`src/rtl/ram_arbiter_pkg.sv`:
```
// ram_arbiter_pkg: shared state encoding and default sizes so RAM and arbiter instances agree
package ram_arbiter_pkg;
  typedef enum logic {ST_IDLE, ST_CLEAR} state_t;
  localparam int DEF_DATA_WIDTH = 32;
  localparam int DEF_ADDRESS_WIDTH = 12;
  localparam int DEF_DEPTH = 4096;
endpackage

```
`src/rtl/ram_arbiter_rr_pick2.sv`:
```
// rr_pick2: two-way round-robin pick returning a one-hot grant, favouring the index not equal to last
module rr_pick2 (
  input  logic [1:0] req,
  input  logic       last,
  output logic [1:0] gnt
);
  assign gnt = &req ? (last ? 2'b01 : 2'b10) : req;
endmodule

```
`src/rtl/ram_arbiter.sv`:
```
// ram_arbiter: shares a single-port RAM between two requesters and runs a zero-fill sequencer
module ram_arbiter
  import ram_arbiter_pkg::*;
#(
  parameter int DATA_WIDTH = DEF_DATA_WIDTH,
  parameter int ADDRESS_WIDTH = DEF_ADDRESS_WIDTH,
  parameter int DEPTH = DEF_DEPTH
) (
  input  logic                     clk,
  input  logic                     reset,
  input  logic                     clear,
  output logic                     busy,
  input  logic                     req0,
  input  logic                     req1,
  input  logic                     we0,
  input  logic                     we1,
  input  logic [ADDRESS_WIDTH-1:0] addr0,
  input  logic [ADDRESS_WIDTH-1:0] addr1,
  input  logic [DATA_WIDTH-1:0]    wdata0,
  input  logic [DATA_WIDTH-1:0]    wdata1,
  output logic                     gnt0,
  output logic                     gnt1,
  output logic                     rvalid0,
  output logic                     rvalid1,
  output logic [DATA_WIDTH-1:0]    rdata0,
  output logic [DATA_WIDTH-1:0]    rdata1,
  output logic                     ram_wEn,
  output logic [ADDRESS_WIDTH-1:0] ram_addr,
  output logic [DATA_WIDTH-1:0]    ram_dataIn,
  input  logic [DATA_WIDTH-1:0]    ram_dataOut
);
  state_t state, state_n;
  logic [ADDRESS_WIDTH:0] cnt, cnt_n;
  logic last, last_n, idle, last_cnt;
  logic [1:0] pick;
  rr_pick2 u_pick (.req({req1, req0}), .last(last), .gnt(pick));
  assign idle = state == ST_IDLE;
  assign last_cnt = cnt == (ADDRESS_WIDTH+1)'(DEPTH - 1);
  assign gnt0 = idle && !reset && pick[0];
  assign gnt1 = idle && !reset && pick[1];
  assign busy = !idle && !reset;
  assign ram_wEn = busy || (gnt0 && we0) || (gnt1 && we1);
  assign ram_addr = busy ? cnt[ADDRESS_WIDTH-1:0] : gnt0 ? addr0 : gnt1 ? addr1 : '0;
  assign ram_dataIn = gnt0 ? wdata0 : gnt1 ? wdata1 : '0;
  assign rdata0 = ram_dataOut;
  assign rdata1 = ram_dataOut;
  always_comb begin
    state_n = idle ? (clear ? ST_CLEAR : ST_IDLE) : (last_cnt ? ST_IDLE : ST_CLEAR);
    cnt_n = (!idle && !last_cnt) ? cnt + 1'b1 : '0;
    last_n = gnt0 ? 1'b0 : gnt1 ? 1'b1 : last;
  end
  always_ff @(posedge clk) begin
    if (reset) begin
      state <= ST_IDLE;
      cnt <= '0;
      last <= 1'b1;
      rvalid0 <= 1'b0;
      rvalid1 <= 1'b0;
    end else begin
      state <= state_n;
      cnt <= cnt_n;
      last <= last_n;
      rvalid0 <= gnt0 && !we0;
      rvalid1 <= gnt1 && !we1;
    end
  end
endmodule

```
`config.mk`:
```
export PLATFORM = asap7
export DESIGN_NAME = ram_arbiter
export DESIGN_NICKNAME = d
export VERILOG_FILES = /design/src/rtl/ram_arbiter_pkg.sv /design/src/rtl/ram_arbiter_rr_pick2.sv /design/src/rtl/ram_arbiter.sv
export SDC_FILE = /design/constraint.sdc
export NUM_CORES = 1
export LEC_CHECK = 0
export ABC_AREA = 1
export BUFFER_PORTS_ARGS = -buffer_cell BUFx2_ASAP7_75t_R
export CAP_MARGIN = 30
export CORE_MARGIN = 0.5
export CORE_UTILIZATION = 36
export CORNER = WC
export CTS_CLUSTER_DIAMETER = 5
export DETAILED_ROUTE_END_ITERATION = 16
export PLACE_DENSITY = 0.82
export SYNTH_ARGS = -nofsm -noshare
export SYNTH_HDL_FRONTEND = slang
export SYNTH_SLANG_ARGS = --single-unit
```
`constraint.sdc`:
```
# times in ps, capacitances in fF
create_clock -name clk -period 430 [get_ports clk]
set_clock_uncertainty 20 [all_clocks]
set_input_delay 64.5 -clock clk [delete_from_list [all_inputs] [get_ports clk]]
set_output_delay 64.5 -clock clk [all_outputs]
set_load 0.5 [all_outputs]
```
* Yosys cells after proc, flatten, opt, wreduce, memory -nomap -nowiden
Index checks and enable logic that the tools add are counted.
** Storage, ports and cells
- Flip-flop bits (word level) :: 17
- Input bits :: 127
- Output and inout port bits :: 114
- Word-level logic and storage cells :: 39
** Cells by class
- $add $sub $neg :: 1
- Eq/ne operators :: 1
- Muxes and demuxes :: 12
- Bitwise logic cells :: 2
- Reductions and logical operators :: 18
** Operator list (number)
- 2-to-1 mux 32 bit :: 2
- 2-to-1 mux 12 bit :: 3
- adder 13 x 1 -> 13 bit (second input constant) :: 1
- equality test 13 x 12 -> 1 bit (second input constant) :: 1
- logical AND 1 bit :: 9
- 2-to-1 mux 1 bit :: 5
- logical NOT 1 bit :: 4
- 2-to-1 mux 2 bit :: 2
- logical OR 1 bit :: 2
- NOT 1 bit :: 2
- AND reduction 2 bit :: 1
- nonzero test 2 bit :: 1
- OR reduction 2 bit :: 1

* Logic depth before layout (Yosys ltp)
Gate-level depths: netlist (run 1).
- Depth after elaboration :: 6
- Depth in mapped cells :: 7
- Depth with buffers taken out :: 6

* Modules after synthesis
Synthesis (run 1) repeated with hierarchy kept, for this count alone.
** Unflattened totals
- Cell total of the unflattened synthesis :: 290
- Area, all modules :: 30.049 um^2
** Modules (own cells, without submodules)
- ram_arbiter :: times used 1, cells each 285, area an instance 29.656 um^2, sequential area each 4.957 um^2
- rr_pick2 :: times used 1, cells each 5, area an instance 0.394 um^2, sequential area each 0.000 um^2

* Least setup slack after synthesis (run 1)
No wires, ideal clock.
- Path kind :: reg-to-output
- From :: register state
- To :: output ram_dataIn[10]
- Arrival :: 305.6 ps
- Required time :: 345.5 ps
- Slack :: 39.9 ps
- Stages on the path, launching flop included :: 7
- Buffers on the path :: 2
- Path through :: DFFHQNx1 > INVx1 > NOR2x2 > AND3x1 > BUFx5 > BUFx3 > AO22x2
** Between the ends
- Cells in the longest elaborated chain, start to end :: 5
- Elaborated cells between the ends (all ways) :: 6
- Those cells by class :: 2 x mux; 1 x bitwise; 3 x reduce/logical
** Ends and longest elaborated chain
- start, declared :: line ram_arbiter.sv:32 : state_t state, state_n;
- start signal, assigned :: line ram_arbiter.sv:60 : state <= state_n;
- NOT 1 bit * :: line ram_arbiter.sv:37 : assign idle = state == ST_IDLE;
- logical AND 1 bit * :: line ram_arbiter.sv:39, ram_arbiter.sv:40
- logical AND 1 bit :: line ram_arbiter.sv:40 : assign gnt1 = idle && !reset && pick[1];
- 2-to-1 mux 32 bit :: line ram_arbiter.sv:44 : assign ram_dataIn = gnt0 ? wdata0 : gnt1 ? wdata1 : '0;
- 2-to-1 mux 32 bit * :: line ram_arbiter.sv:44
- end, declared :: line ram_arbiter.sv:29 : output logic [DATA_WIDTH-1:0] ram_dataIn,
Mark *: on every way between the ends. The rest lies on a longest branch, timed or not.

* Worst setup path in the final report (run 1)
- From :: register state
- To :: output ram_addr[2]
** Between the ends
- Cells in the longest elaborated chain, start to end :: 6
- Elaborated cells between the ends (all ways) :: 8
- Those cells by class :: 3 x mux; 1 x bitwise; 4 x reduce/logical
** Ends and longest elaborated chain
- NOT 1 bit :: line ram_arbiter.sv:37
- logical AND 1 bit :: line ram_arbiter.sv:39, ram_arbiter.sv:40
- logical AND 1 bit :: line ram_arbiter.sv:40
- 2-to-1 mux 12 bit (2 in a row) :: line ram_arbiter.sv:43 : assign ram_addr = busy ? cnt[ADDRESS_WIDTH-1:0] : gnt0 ? addr0 : gnt1 ? addr1 : '0;
- 2-to-1 mux 12 bit * :: line ram_arbiter.sv:43
- end, declared :: line ram_arbiter.sv:28 : output logic [ADDRESS_WIDTH-1:0] ram_addr,
Marks and branches as above.

==> results.sh, run 1 <==
export IMPL_vias=2362
export IMPL_seq_area_um2=4.957
export IMPL_drt_wl_total_um=640
export IMPL_route_detailed_vias_per_inst=6.026
export IMPL_path_cells="INVx2, NOR2x2, AND3x4, BUFx6f, AOI22x1, OAI21x1, BUFx3"
export IMPL_switching_share_pct=26.00
export IMPL_synthCells=238
export IMPL_yosysMostFrequentCell="BUFx2"
export IMPL_clock_power_share_pct=30.6
export IMPL_hold_violations=0
export IMPL_intPower_uw=88.84
export IMPL_grt_pass1_wl_um=942
export IMPL_crit_type="flop to output pin"
export IMPL_crit_family="flip-flops"
export IMPL_synth_async_reset_ratio_pct=0
export IMPL_ys_types=26
export IMPL_grt_max_degree=34
export IMPL_maxCapViolations=0
export IMPL_status="complete, but fails checks"
export IMPL_root_buffer="BUFx2"
export IMPL_die_w_um=9.571
export IMPL_wl_per_cell_um=1.633
export IMPL_final_layout_size_suffix_gt1_share_pct=65.15
export IMPL_io_pins=241
export IMPL_slew_limit_headroom_pct=70.13
export IMPL_start_util_pct=37.27
export IMPL_cts_tree="done"
export IMPL_switching_power_uw=31.40
export IMPL_synth_top_flop_cell="DFFHQNx1"
export IMPL_fin_crit_ps=465.7
export IMPL_cp_required_ps=346
export IMPL_synth_area_top_cells="BUFx2 19%, DFFHQNx1 19%, AO22x2 15%"
export IMPL_crit_fanout=5
export IMPL_ir_drop_uv=1507
export IMPL_n_antenna_cell=0
export IMPL_syn_cell_area_um2=26.45
export IMPL_rows=31
export IMPL_multi_input_area_um2=14.38
export IMPL_dr_pass1_iters=2
export IMPL_yosys_top_cells_count="70 x BUFx2, 32 x INVx1, 27 x AO22x2"
export IMPL_max_freq_mhz=2148
export IMPL_cts_htree_levels=1
export IMPL_violations="setup timing"
export IMPL_ant_nets=0
export IMPL_dieArea_um2=91.60
export IMPL_cts_made_buffers=3
export IMPL_ys_seq_area_share_pct=18.74
export IMPL_synth_fp_nets=365
export IMPL_cts_path_max_buffers=2
export IMPL_grtUsageTotal_pct=8.042
export IMPL_critPathLaunchType="flop"
export IMPL_fill_cells=372
export IMPL_dp_hpwl_um=504.2
export IMPL_final_area_um2=36.32
export IMPL_cp_end_kind="output pin"
export IMPL_crit_buf_inv=3
export IMPL_cp_arrival_ps=381
export IMPL_clock_latency_ps=69
export IMPL_nets=458
export IMPL_seqPwrFrac_pct=31.7
export IMPL_gp_congestion=0.5334
export IMPL_hold_class="primary input to flop"
export IMPL_postLayoutSetupSlackWorst_ps=-35.66
export IMPL_cts_sinks=17
export IMPL_cpMaxStageDelayCell="DFFHQNx1"
export IMPL_power_leakage_uw=0.5172
export IMPL_synth_seq_cells=17
export IMPL_dpl_cell_area_um2=33.77
export IMPL_pwr_share_comb_pct=37.7
export IMPL_critPathMaxStageDelay_ps=96
export IMPL_tightest_slew_ps=95.60
export IMPL_port_buffer_count=144
export IMPL_area_delta_synth_final_pct=37.32
export IMPL_drcViolationCount=0
export IMPL_core_area_um2=70.96
export IMPL_die_h_um=9.571
export IMPL_clk_pin_slew_worst_paths_ps=54
export IMPL_rsz0062_at_grt="yes"
export IMPL_syn_area_per_cell_um2=0.1111
export IMPL_pre_cts_ws_ps=24.69
export IMPL_setup_viol=46
export IMPL_grt_pass1_vias=2291
export IMPL_drtIter0Drc=20
export IMPL_hold_ws_ps=7.808
export IMPL_finalMaxSlewViolations=0
export IMPL_ys_warn_count=1
export IMPL_overflow=0
export IMPL_synth_top_cell_area_share_pct=19.29
export IMPL_fin_crit_sh_pct=108.3
export IMPL_yosysTopAreaCell="BUFx2"
export IMPL_powerDensity_mw_per_mm2=3325
==> timing repair <==
action | in CTS | in global routing
hold buffers | 1 | 2
gates cloned | 2 | 1
setup buffers | 2 | 4
pin swaps | 1 | 10
endpoints found under the setup margin | 47 | 47
endpoints found under the hold margin | 1 | 2
gates resized for setup | 36 | 5
==> cells by family after synthesis <==
logic type,Yosys count,share of synthesized area (%)
AND/OR/NAND/NOR,38,15.38
AO/OA/AOI/OAI,68,34.29
XOR/XNOR,7,4.245
buffers and inverters,108,27.34
flip-flops,17,18.74
==> cells in the final DEF (no fill, tap or decap), types with 4 or more instances in the layout <==
cell / synthesis / layout
NAND2x1: 8 / 8
BUFx3: 2 / 22
DFFHQNx1: 17 / 17
NOR2x1: 14 / 14
OAI21x1: 17 / 17
AO22x1: 5 / 5
XOR2x2: 6 / 6
BUFx2: 70 / 136
NAND2x2: 4 / 4
NOR2x2: 5 / 5
INVx1: 32 / 31
AOI22x1: 12 / 12
BUFx6f: 0 / 6
AOI21x1: 4 / 4
AO22x2: 27 / 27
==> sequential cells by signal (all words and copies together) (netlist names) <==
name     cells
cnt         13
last         1
rvalid0      1
rvalid1      1
state        1
==> through the flow <==
stage / utilization, % / instances / power [µW] / TNS (ps)
after floorplan: - / 238 / 66.70 / 0
after global placement: 47.59 / 376 / 80.42 / 0
after detailed placement: 47.59 / 376 / 80.82 / 0
after CTS: 50.28 / 385 / 120.2 / -1792
after global routing: 51.18 / 392 / 125.3 / -2236
final: 51.18 / 392 / 120.8 / -1410
==> worst register-to-register path, delay by kind of cell (launching register included) <==
family,cells,stage delay [ps]
buffers and inverters,1,50
AO/OA/AOI/OAI,1,39
flip-flops,1,110
AND/OR/NAND/NOR,5,164
==> power groups by stage <==
stage               combinational [µW]  clock [µW]  sequential [µW]
global placement                  40.6           0             39.8
global route                      48.0        39.0             38.3
finish                            45.6        37.0             38.2
floorplan                         26.8           0             39.9
CTS                               44.5        37.5             38.3
detailed placement                41.0           0             39.8
==> routing by layer <==
layer	global-route usage, %	wire, µm
M4	4.094	87
M7	0	0
M2	16.58	222
M6	1.212	8
M5	3.736	67
M3	14.51	254
==> final cells by class <==
class,count,area share (%)
Multi-Input combinational cell,113,39.58
Timing Repair Buffer,163,35.85
Sequential cell,17,13.65
Tap cell,62,4.978
Inverter,33,4.135
Clock buffer,4,1.807
==> final timing paths <==
| path | from | endpoint | slack [ps] | cells after the start |
|---|---|---|---|---|
| min | we0 | rvalid0$_SDFF_PP0_ | 8 | 3 |
| max | state$_SDFF_PP0_ | ram_addr[2] | -36 | 7 |
| min reg2reg | cnt[11]$_SDFF_PP0_ | cnt[11]$_SDFF_PP0_ | 58 | 1 |
| max reg2reg | cnt[0]$_SDFF_PP0_ | cnt[2]$_SDFF_PP0_ | 32 | 7 |
No activity file was read; power rests on OpenSTA's default activity.
==> inputs of run 2 (changes only) <==
--- a/config.mk
+++ b/config.mk
@@ -6,14 +6,15 @@
 export NUM_CORES = 1
 export LEC_CHECK = 0
 export ABC_AREA = 1
-export BUFFER_PORTS_ARGS = -buffer_cell BUFx2_ASAP7_75t_R
+export BUFFER_PORTS_ARGS = -buffer_cell BUFx4_ASAP7_75t_R
 export CAP_MARGIN = 30
 export CORE_MARGIN = 0.5
-export CORE_UTILIZATION = 36
+export CORE_UTILIZATION = 37
 export CORNER = WC
+export CTS_BUF_LIST = BUFx4_ASAP7_75t_R
 export CTS_CLUSTER_DIAMETER = 5
 export DETAILED_ROUTE_END_ITERATION = 16
-export PLACE_DENSITY = 0.82
+export PLACE_DENSITY = 0.84
 export SYNTH_ARGS = -nofsm -noshare
 export SYNTH_HDL_FRONTEND = slang
 export SYNTH_SLANG_ARGS = --single-unit
==> results.sh, run 2 (synthesis results as in run 1) <==
export IMPL_gr_usage_m2_pct=16.22
export IMPL_violations="setup timing"
export IMPL_wl_per_cell_um=1.779
export IMPL_rsz0062_at_grt="yes"
export IMPL_root_buffer="BUFx4"
export IMPL_use_m3_pct=19.20
export IMPL_status="complete, but fails checks"
export IMPL_crit_fanout=16
export IMPL_die_h_um=9.454
export IMPL_cp_arrival_ps=385
export IMPL_cts_made_buffers=3
export IMPL_powerDensity_mw_per_mm2=2939
export IMPL_grt_pass1_vias=2366
export IMPL_area_delta_synth_final_pct=51.27
export IMPL_dieArea_um2=89.38
export IMPL_largest_reg_flops=13
export IMPL_cts_path_max_buffers=2
export IMPL_clock_latency_ps=74
export IMPL_gp_congestion=0.4944
export IMPL_grtUsageTotal_pct=9.198
export IMPL_ant_nets=0
export IMPL_multi_input_area_um2=14.38
export IMPL_seq_area_um2=4.957
export IMPL_nets=451
export IMPL_finalMaxSlewViolations=0
export IMPL_overflow=0
export IMPL_instances_no_fill=385
export IMPL_rows=31
export IMPL_drtIter0Drc=31
export IMPL_cp_end_kind="output pin"
export IMPL_hold_violations=0
export IMPL_placed_cells_incl_taps=376
export IMPL_fill_cells=358
export IMPL_cts_sinks=17
export IMPL_hold_class="primary input to flop"
export IMPL_postLayoutSetupSlackWorst_ps=-39.39
export IMPL_crit_type="flop to output pin"
export IMPL_gr_max_usage_layer="M3"
export IMPL_dpl_cell_area_um2=37.92
export IMPL_pre_cts_ws_ps=14.60
export IMPL_io_pins=241
export IMPL_grt_pass1_wl_mm=1.041
export IMPL_setup_viol=46
export IMPL_slew_limit_headroom_pct=73.07
export IMPL_tightest_slew_ps=86.17
export IMPL_vias=2317
export IMPL_fin_crit_ps=469.4
export IMPL_final_layout_size_suffix_gt1_share_pct=64.40
export IMPL_port_buffer_count=144
export IMPL_critPathLaunchType="flop"
export IMPL_drt_wl_total_um=685
export IMPL_die_w_um=9.454
export IMPL_grt_max_degree=34
export IMPL_cts_htree_levels=1
export IMPL_dp_hpwl_um=562.3
export IMPL_power_leakage_uw=0.6441
export IMPL_maxCapViolations=0
export IMPL_drcViolationCount=0
export IMPL_final_area_um2=40.01
export IMPL_ir_drop_uv=1062
export IMPL_start_util_pct=37.75
export IMPL_regMostFlops="cnt"
export IMPL_n_antenna_cell=0
export IMPL_fin_crit_sh_pct=109.2
export IMPL_dr_pass1_iters=2
export IMPL_cp_required_ps=346
export IMPL_final_common_cell="BUFx4"
export IMPL_core_area_um2=70.06
export IMPL_max_freq_mhz=2130
export IMPL_clk_pin_slew_worst_paths_ps=33
export IMPL_layout_common_cells="123 x BUFx4, 31 x INVx1, 27 x AO22x2"
export IMPL_cts_tree="done"
export IMPL_route_detailed_vias_per_inst=6.018
export IMPL_m4_usage_pct=3.711
==> run 2: cell types whose count changed in the layout (fill, tap and decap cells not counted), moves of 7 or more <==
cell	delta
BUFx4	+123
BUFx6f	+7
BUFx2	-130
BUFx4f	+13
BUFx3	-21
==> run 2: layout make-up <==
class                           instances  share of cell area (%)
Clock buffer                            3                  0.7653
Clock inverter                          1                  0.1458
Inverter                               33                   3.827
Multi-Input combinational cell        113                   35.93
Sequential cell                        17                   12.39
Tap cell                               62                   4.519
Timing Repair Buffer                  156                   42.42
==> run 2: timing repair <==
action	4_1_cts	5_1_grt
hold buffers	1	0
setup endpoints to repair	47	47
cloned	2	0
endpoints found under the hold margin	1	0
setup buffers	1	1
pin swaps	0	6
gates resized for setup	17	33
==> run 2: metal layers <==
layer | up-vias | part of all wire [%] | wire [µm]
M1 | 893 | - | -
M2 | 1055 | 28 | 192
M3 | 180 | 47 | 321
M4 | 164 | 12 | 85
M5 | 25 | 12 | 81
M6 | 0 | 0.58 | 4
M7 | - | 0 | 0
==> run 2: path summary, 6_finish.rpt <==
check	slack, ps	start	cells after the start	to
hold / removal	14	we1	3	rvalid1$_SDFF_PP0_
setup reg to reg	40	cnt[0]$_SDFF_PP0_	7	cnt[7]$_SDFF_PP0_
hold reg to reg	60	cnt[12]$_SDFF_PP0_	1	cnt[12]$_SDFF_PP0_
setup / recovery	-39	state$_SDFF_PP0_	6	ram_dataIn[5]
==> run 2: critical path, stage by stage, from the launching register on <==
cell      delay, ps
DFFHQNx1         89
INVx2            22
NOR2x2           23
AND3x4           53
BUFx6f           42
AO22x2           42
BUFx4            39
==> run 2: through the flow <==
step           power [µW]  TNS (ps)  util (%)  hold WS, ps
2_1_floorplan       66.70         0         -        39.85
3_3_place_gp        91.61         0     54.13        58.25
3_5_place_dp        92.09         0     54.13        59.30
4_1_cts             115.7     -1510     55.80        13.89
5_1_grt             121.9     -1876     57.11        11.10
6_report            117.6     -1428     57.11        13.89
==> run 2: power breakdown <==
| part | leakage [µW] | internal (µW) | switching [µW] |
|---|---|---|---|
| Clock | 0.00566 | 10.3 | 12.4 |
| Combinational | 0.594 | 37.5 | 18.3 |
| Sequential | 0.0442 | 37.8 | 0.567 |
==> inputs of run 3 (changes only) <==
--- a/config.mk
+++ b/config.mk
@@ -14,7 +14,9 @@
 export CTS_BUF_LIST = BUFx4_ASAP7_75t_R
 export CTS_CLUSTER_DIAMETER = 5
 export DETAILED_ROUTE_END_ITERATION = 16
+export GPL_TIMING_DRIVEN = 0
 export PLACE_DENSITY = 0.84
+export SETUP_SLACK_MARGIN = 5.0
 export SYNTH_ARGS = -nofsm -noshare
 export SYNTH_HDL_FRONTEND = slang
 export SYNTH_SLANG_ARGS = --single-unit
==> constraint.sdc (replaced) <==
# times in ps, capacitances in fF
create_clock -name clk -period 490 [get_ports clk]
set_clock_uncertainty 20 [all_clocks]
set_input_delay 73.5 -clock clk [delete_from_list [all_inputs] [get_ports clk]]
set_output_delay 73.5 -clock clk [all_outputs]
set_load 0.5 [all_outputs]
==> results.sh, run 3 (synthesis results as in run 1) <==
export IMPL_dieArea_um2=89.38
export IMPL_root_buffer="BUFx4"
export IMPL_min_delay_start="we0"
export IMPL_drt_wl_total_um=845
export IMPL_crit_buf_inv=4
export IMPL_power_leakage_uw=0.8221
export IMPL_fin_crit_ps=491.4
export IMPL_maxCapViolations=0
export IMPL_regMostFlops="cnt"
export IMPL_ff2ff_path_depth=7
export IMPL_finalMaxSlewViolations=0
export IMPL_hold_ws_ps=24.00
export IMPL_reg2reg_setup_slack_ps=98
export IMPL_vias=2935
export IMPL_grt_max_degree=11
export IMPL_grt_pass1_vias=2911
export IMPL_nets=589
export IMPL_setup_viol=17
export IMPL_final_layout_size_suffix_gt1_share_pct=75.49
export IMPL_crit_type="flop to output pin"
export IMPL_path_cells="INVx2, NOR2x2, AND3x1, BUFx6f, BUFx6f, AO22x2, BUFx4"
export IMPL_clock_latency_ps=73
export IMPL_holdPathStages=3
export IMPL_final_common_cell="BUFx4"
export IMPL_cp_required_ps=397
export IMPL_critPathMaxStageDelay_ps=90
export IMPL_cts_sinks=17
export IMPL_cts_made_buffers=3
export IMPL_dpl_cell_area_um2=49.48
export IMPL_powerDensity_mw_per_mm2=2354
export IMPL_pre_cts_ws_ps=35.52
export IMPL_crit_fanout=10
export IMPL_instances_no_fill=523
export IMPL_cpMaxStageDelayCell="DFFHQNx1"
export IMPL_die_h_um=9.454
export IMPL_violations="setup timing"
export IMPL_dp_hpwl_um=747.7
export IMPL_hold_violations=0
export IMPL_io_pins=241
export IMPL_ir_drop_uv=1021
export IMPL_rows=31
export IMPL_dr_pass1_iters=2
export IMPL_cp_end_kind="output pin"
export IMPL_largest_reg_flops=13
export IMPL_crit_family="buffers and inverters"
export IMPL_ant_nets=0
export IMPL_hold_class="primary input to flop"
export IMPL_fin_tns_setup_ps=-6.493
export IMPL_r2r_end="cnt[10]$_SDFF_PP0_"
export IMPL_cts_path_max_buffers=2
export IMPL_critPathLaunchType="flop"
export IMPL_status="complete, but fails checks"
export IMPL_drtIter0Drc=39
export IMPL_r2r_start="cnt[0]$_SDFF_PP0_"
export IMPL_cts_htree_levels=1
export IMPL_tightest_slew_ps=81.92
export IMPL_grt_pass1_wl_mm=1.247
export IMPL_slew_limit_headroom_pct=74.40
export IMPL_route_detailed_vias_per_inst=5.612
export IMPL_core_area_um2=70.06
export IMPL_port_buffer_count=208
export IMPL_cp_arrival_ps=398
export IMPL_drcViolationCount=0
export IMPL_rsz0062_at_grt="yes"
export IMPL_min_to="rvalid0$_SDFF_PP0_"
export IMPL_start_util_pct=37.75
export IMPL_area_delta_synth_final_pct=95.98
export IMPL_wl_per_cell_um=1.616
export IMPL_final_area_um2=51.83
export IMPL_clk_pin_slew_worst_paths_ps=32
export IMPL_die_w_um=9.454
export IMPL_postLayoutSetupSlackWorst_ps=-1.400
export IMPL_grtUsageTotal_pct=10.82
export IMPL_cts_tree="done"
export IMPL_overflow=0
export IMPL_layout_common_cells="197 x BUFx4, 71 x BUFx2, 30 x INVx1"
export IMPL_gp_congestion=0.5411
export IMPL_max_freq_mhz=2035
export IMPL_placed_cells_incl_taps=508
export IMPL_n_antenna_cell=0
export IMPL_critPathMostFrequentCell="BUFx6f"
export IMPL_fin_crit_sh_pct=100.3
run 3: cell count changes in the layout (fill, tap and decap cells not counted), sizes merged:
cell / previous run / this run
BUF: 159 / 297
run 3: how the worst max path moves through the flow:
| stage | start | endpoint | slack (ps) | cells past startpoint |
|---|---|---|---|---|
| after floorplan | state$_SDFF_PP0_ | ram_dataIn[10] | 91 | 6 |
| after global placement | req1 | ram_dataIn[16] | 38 | 8 |
| after detailed placement | state$_SDFF_PP0_ | ram_wEn | 36 | 8 |
| after CTS | state$_SDFF_PP0_ | ram_addr[2] | -1 | 8 |
| after global routing | state$_SDFF_PP0_ | ram_dataIn[14] | -12 | 7 |
| final | state$_SDFF_PP0_ | ram_dataIn[16] | -1 | 7 |
run 3: worst min-delay path: stages:
cell	delay [ps]
BUFx2	20
BUFx4	32
NOR2x1	14
run 3: metal layers:
| metal | routed length (µm) | up-vias | global-route usage (%) |
|---|---|---|---|
| M7 | 0 | - | 0 |
| M5 | 94 | 0 | 5.306 |
| M4 | 139 | 131 | 5.705 |
| M3 | 372 | 299 | 21.58 |
| M1 | - | 1169 | - |
| M2 | 239 | 1336 | 20.31 |
| M6 | 0 | 0 | 0 |
run 3: metrics by stage:
step	power [µW]	util (%)
2_1_floorplan	58.58	-
3_3_place_gp	98.73	70.63
3_5_place_dp	99.34	70.63
4_1_cts	120.1	72.49
5_1_grt	125.9	73.99
6_report	122.0	73.99
run 3: final cells by class:
type / instances / area, µm²
clock inverters: 1 / 0.05832
flip-flops and latches: 17 / 4.957
fillers: 389 / 18.23
multi-input cells: 113 / 14.29
plain buffers: 75 / 6.342
repair buffers: 219 / 22.57
well taps: 62 / 1.808
clock buffers: 3 / 0.3062
inverters: 33 / 1.502
run 3: where the power goes:
part	leakage, µW	switching (µW)	internal, µW	total [µW]
registers	0.0442	0.548	33.2	33.8
clock network	0.00566	10.7	9.07	19.8
logic	0.772	19.4	48.2	68.4
run 3: repair_timing:
item	in CTS	in global routing
hold buffers	0	1
cloned	0	2
gates resized for setup	18	26
setup buffers	6	2
endpoints found under the hold margin	0	1
pin swaps	5	11
endpoints found under the setup margin	47	44
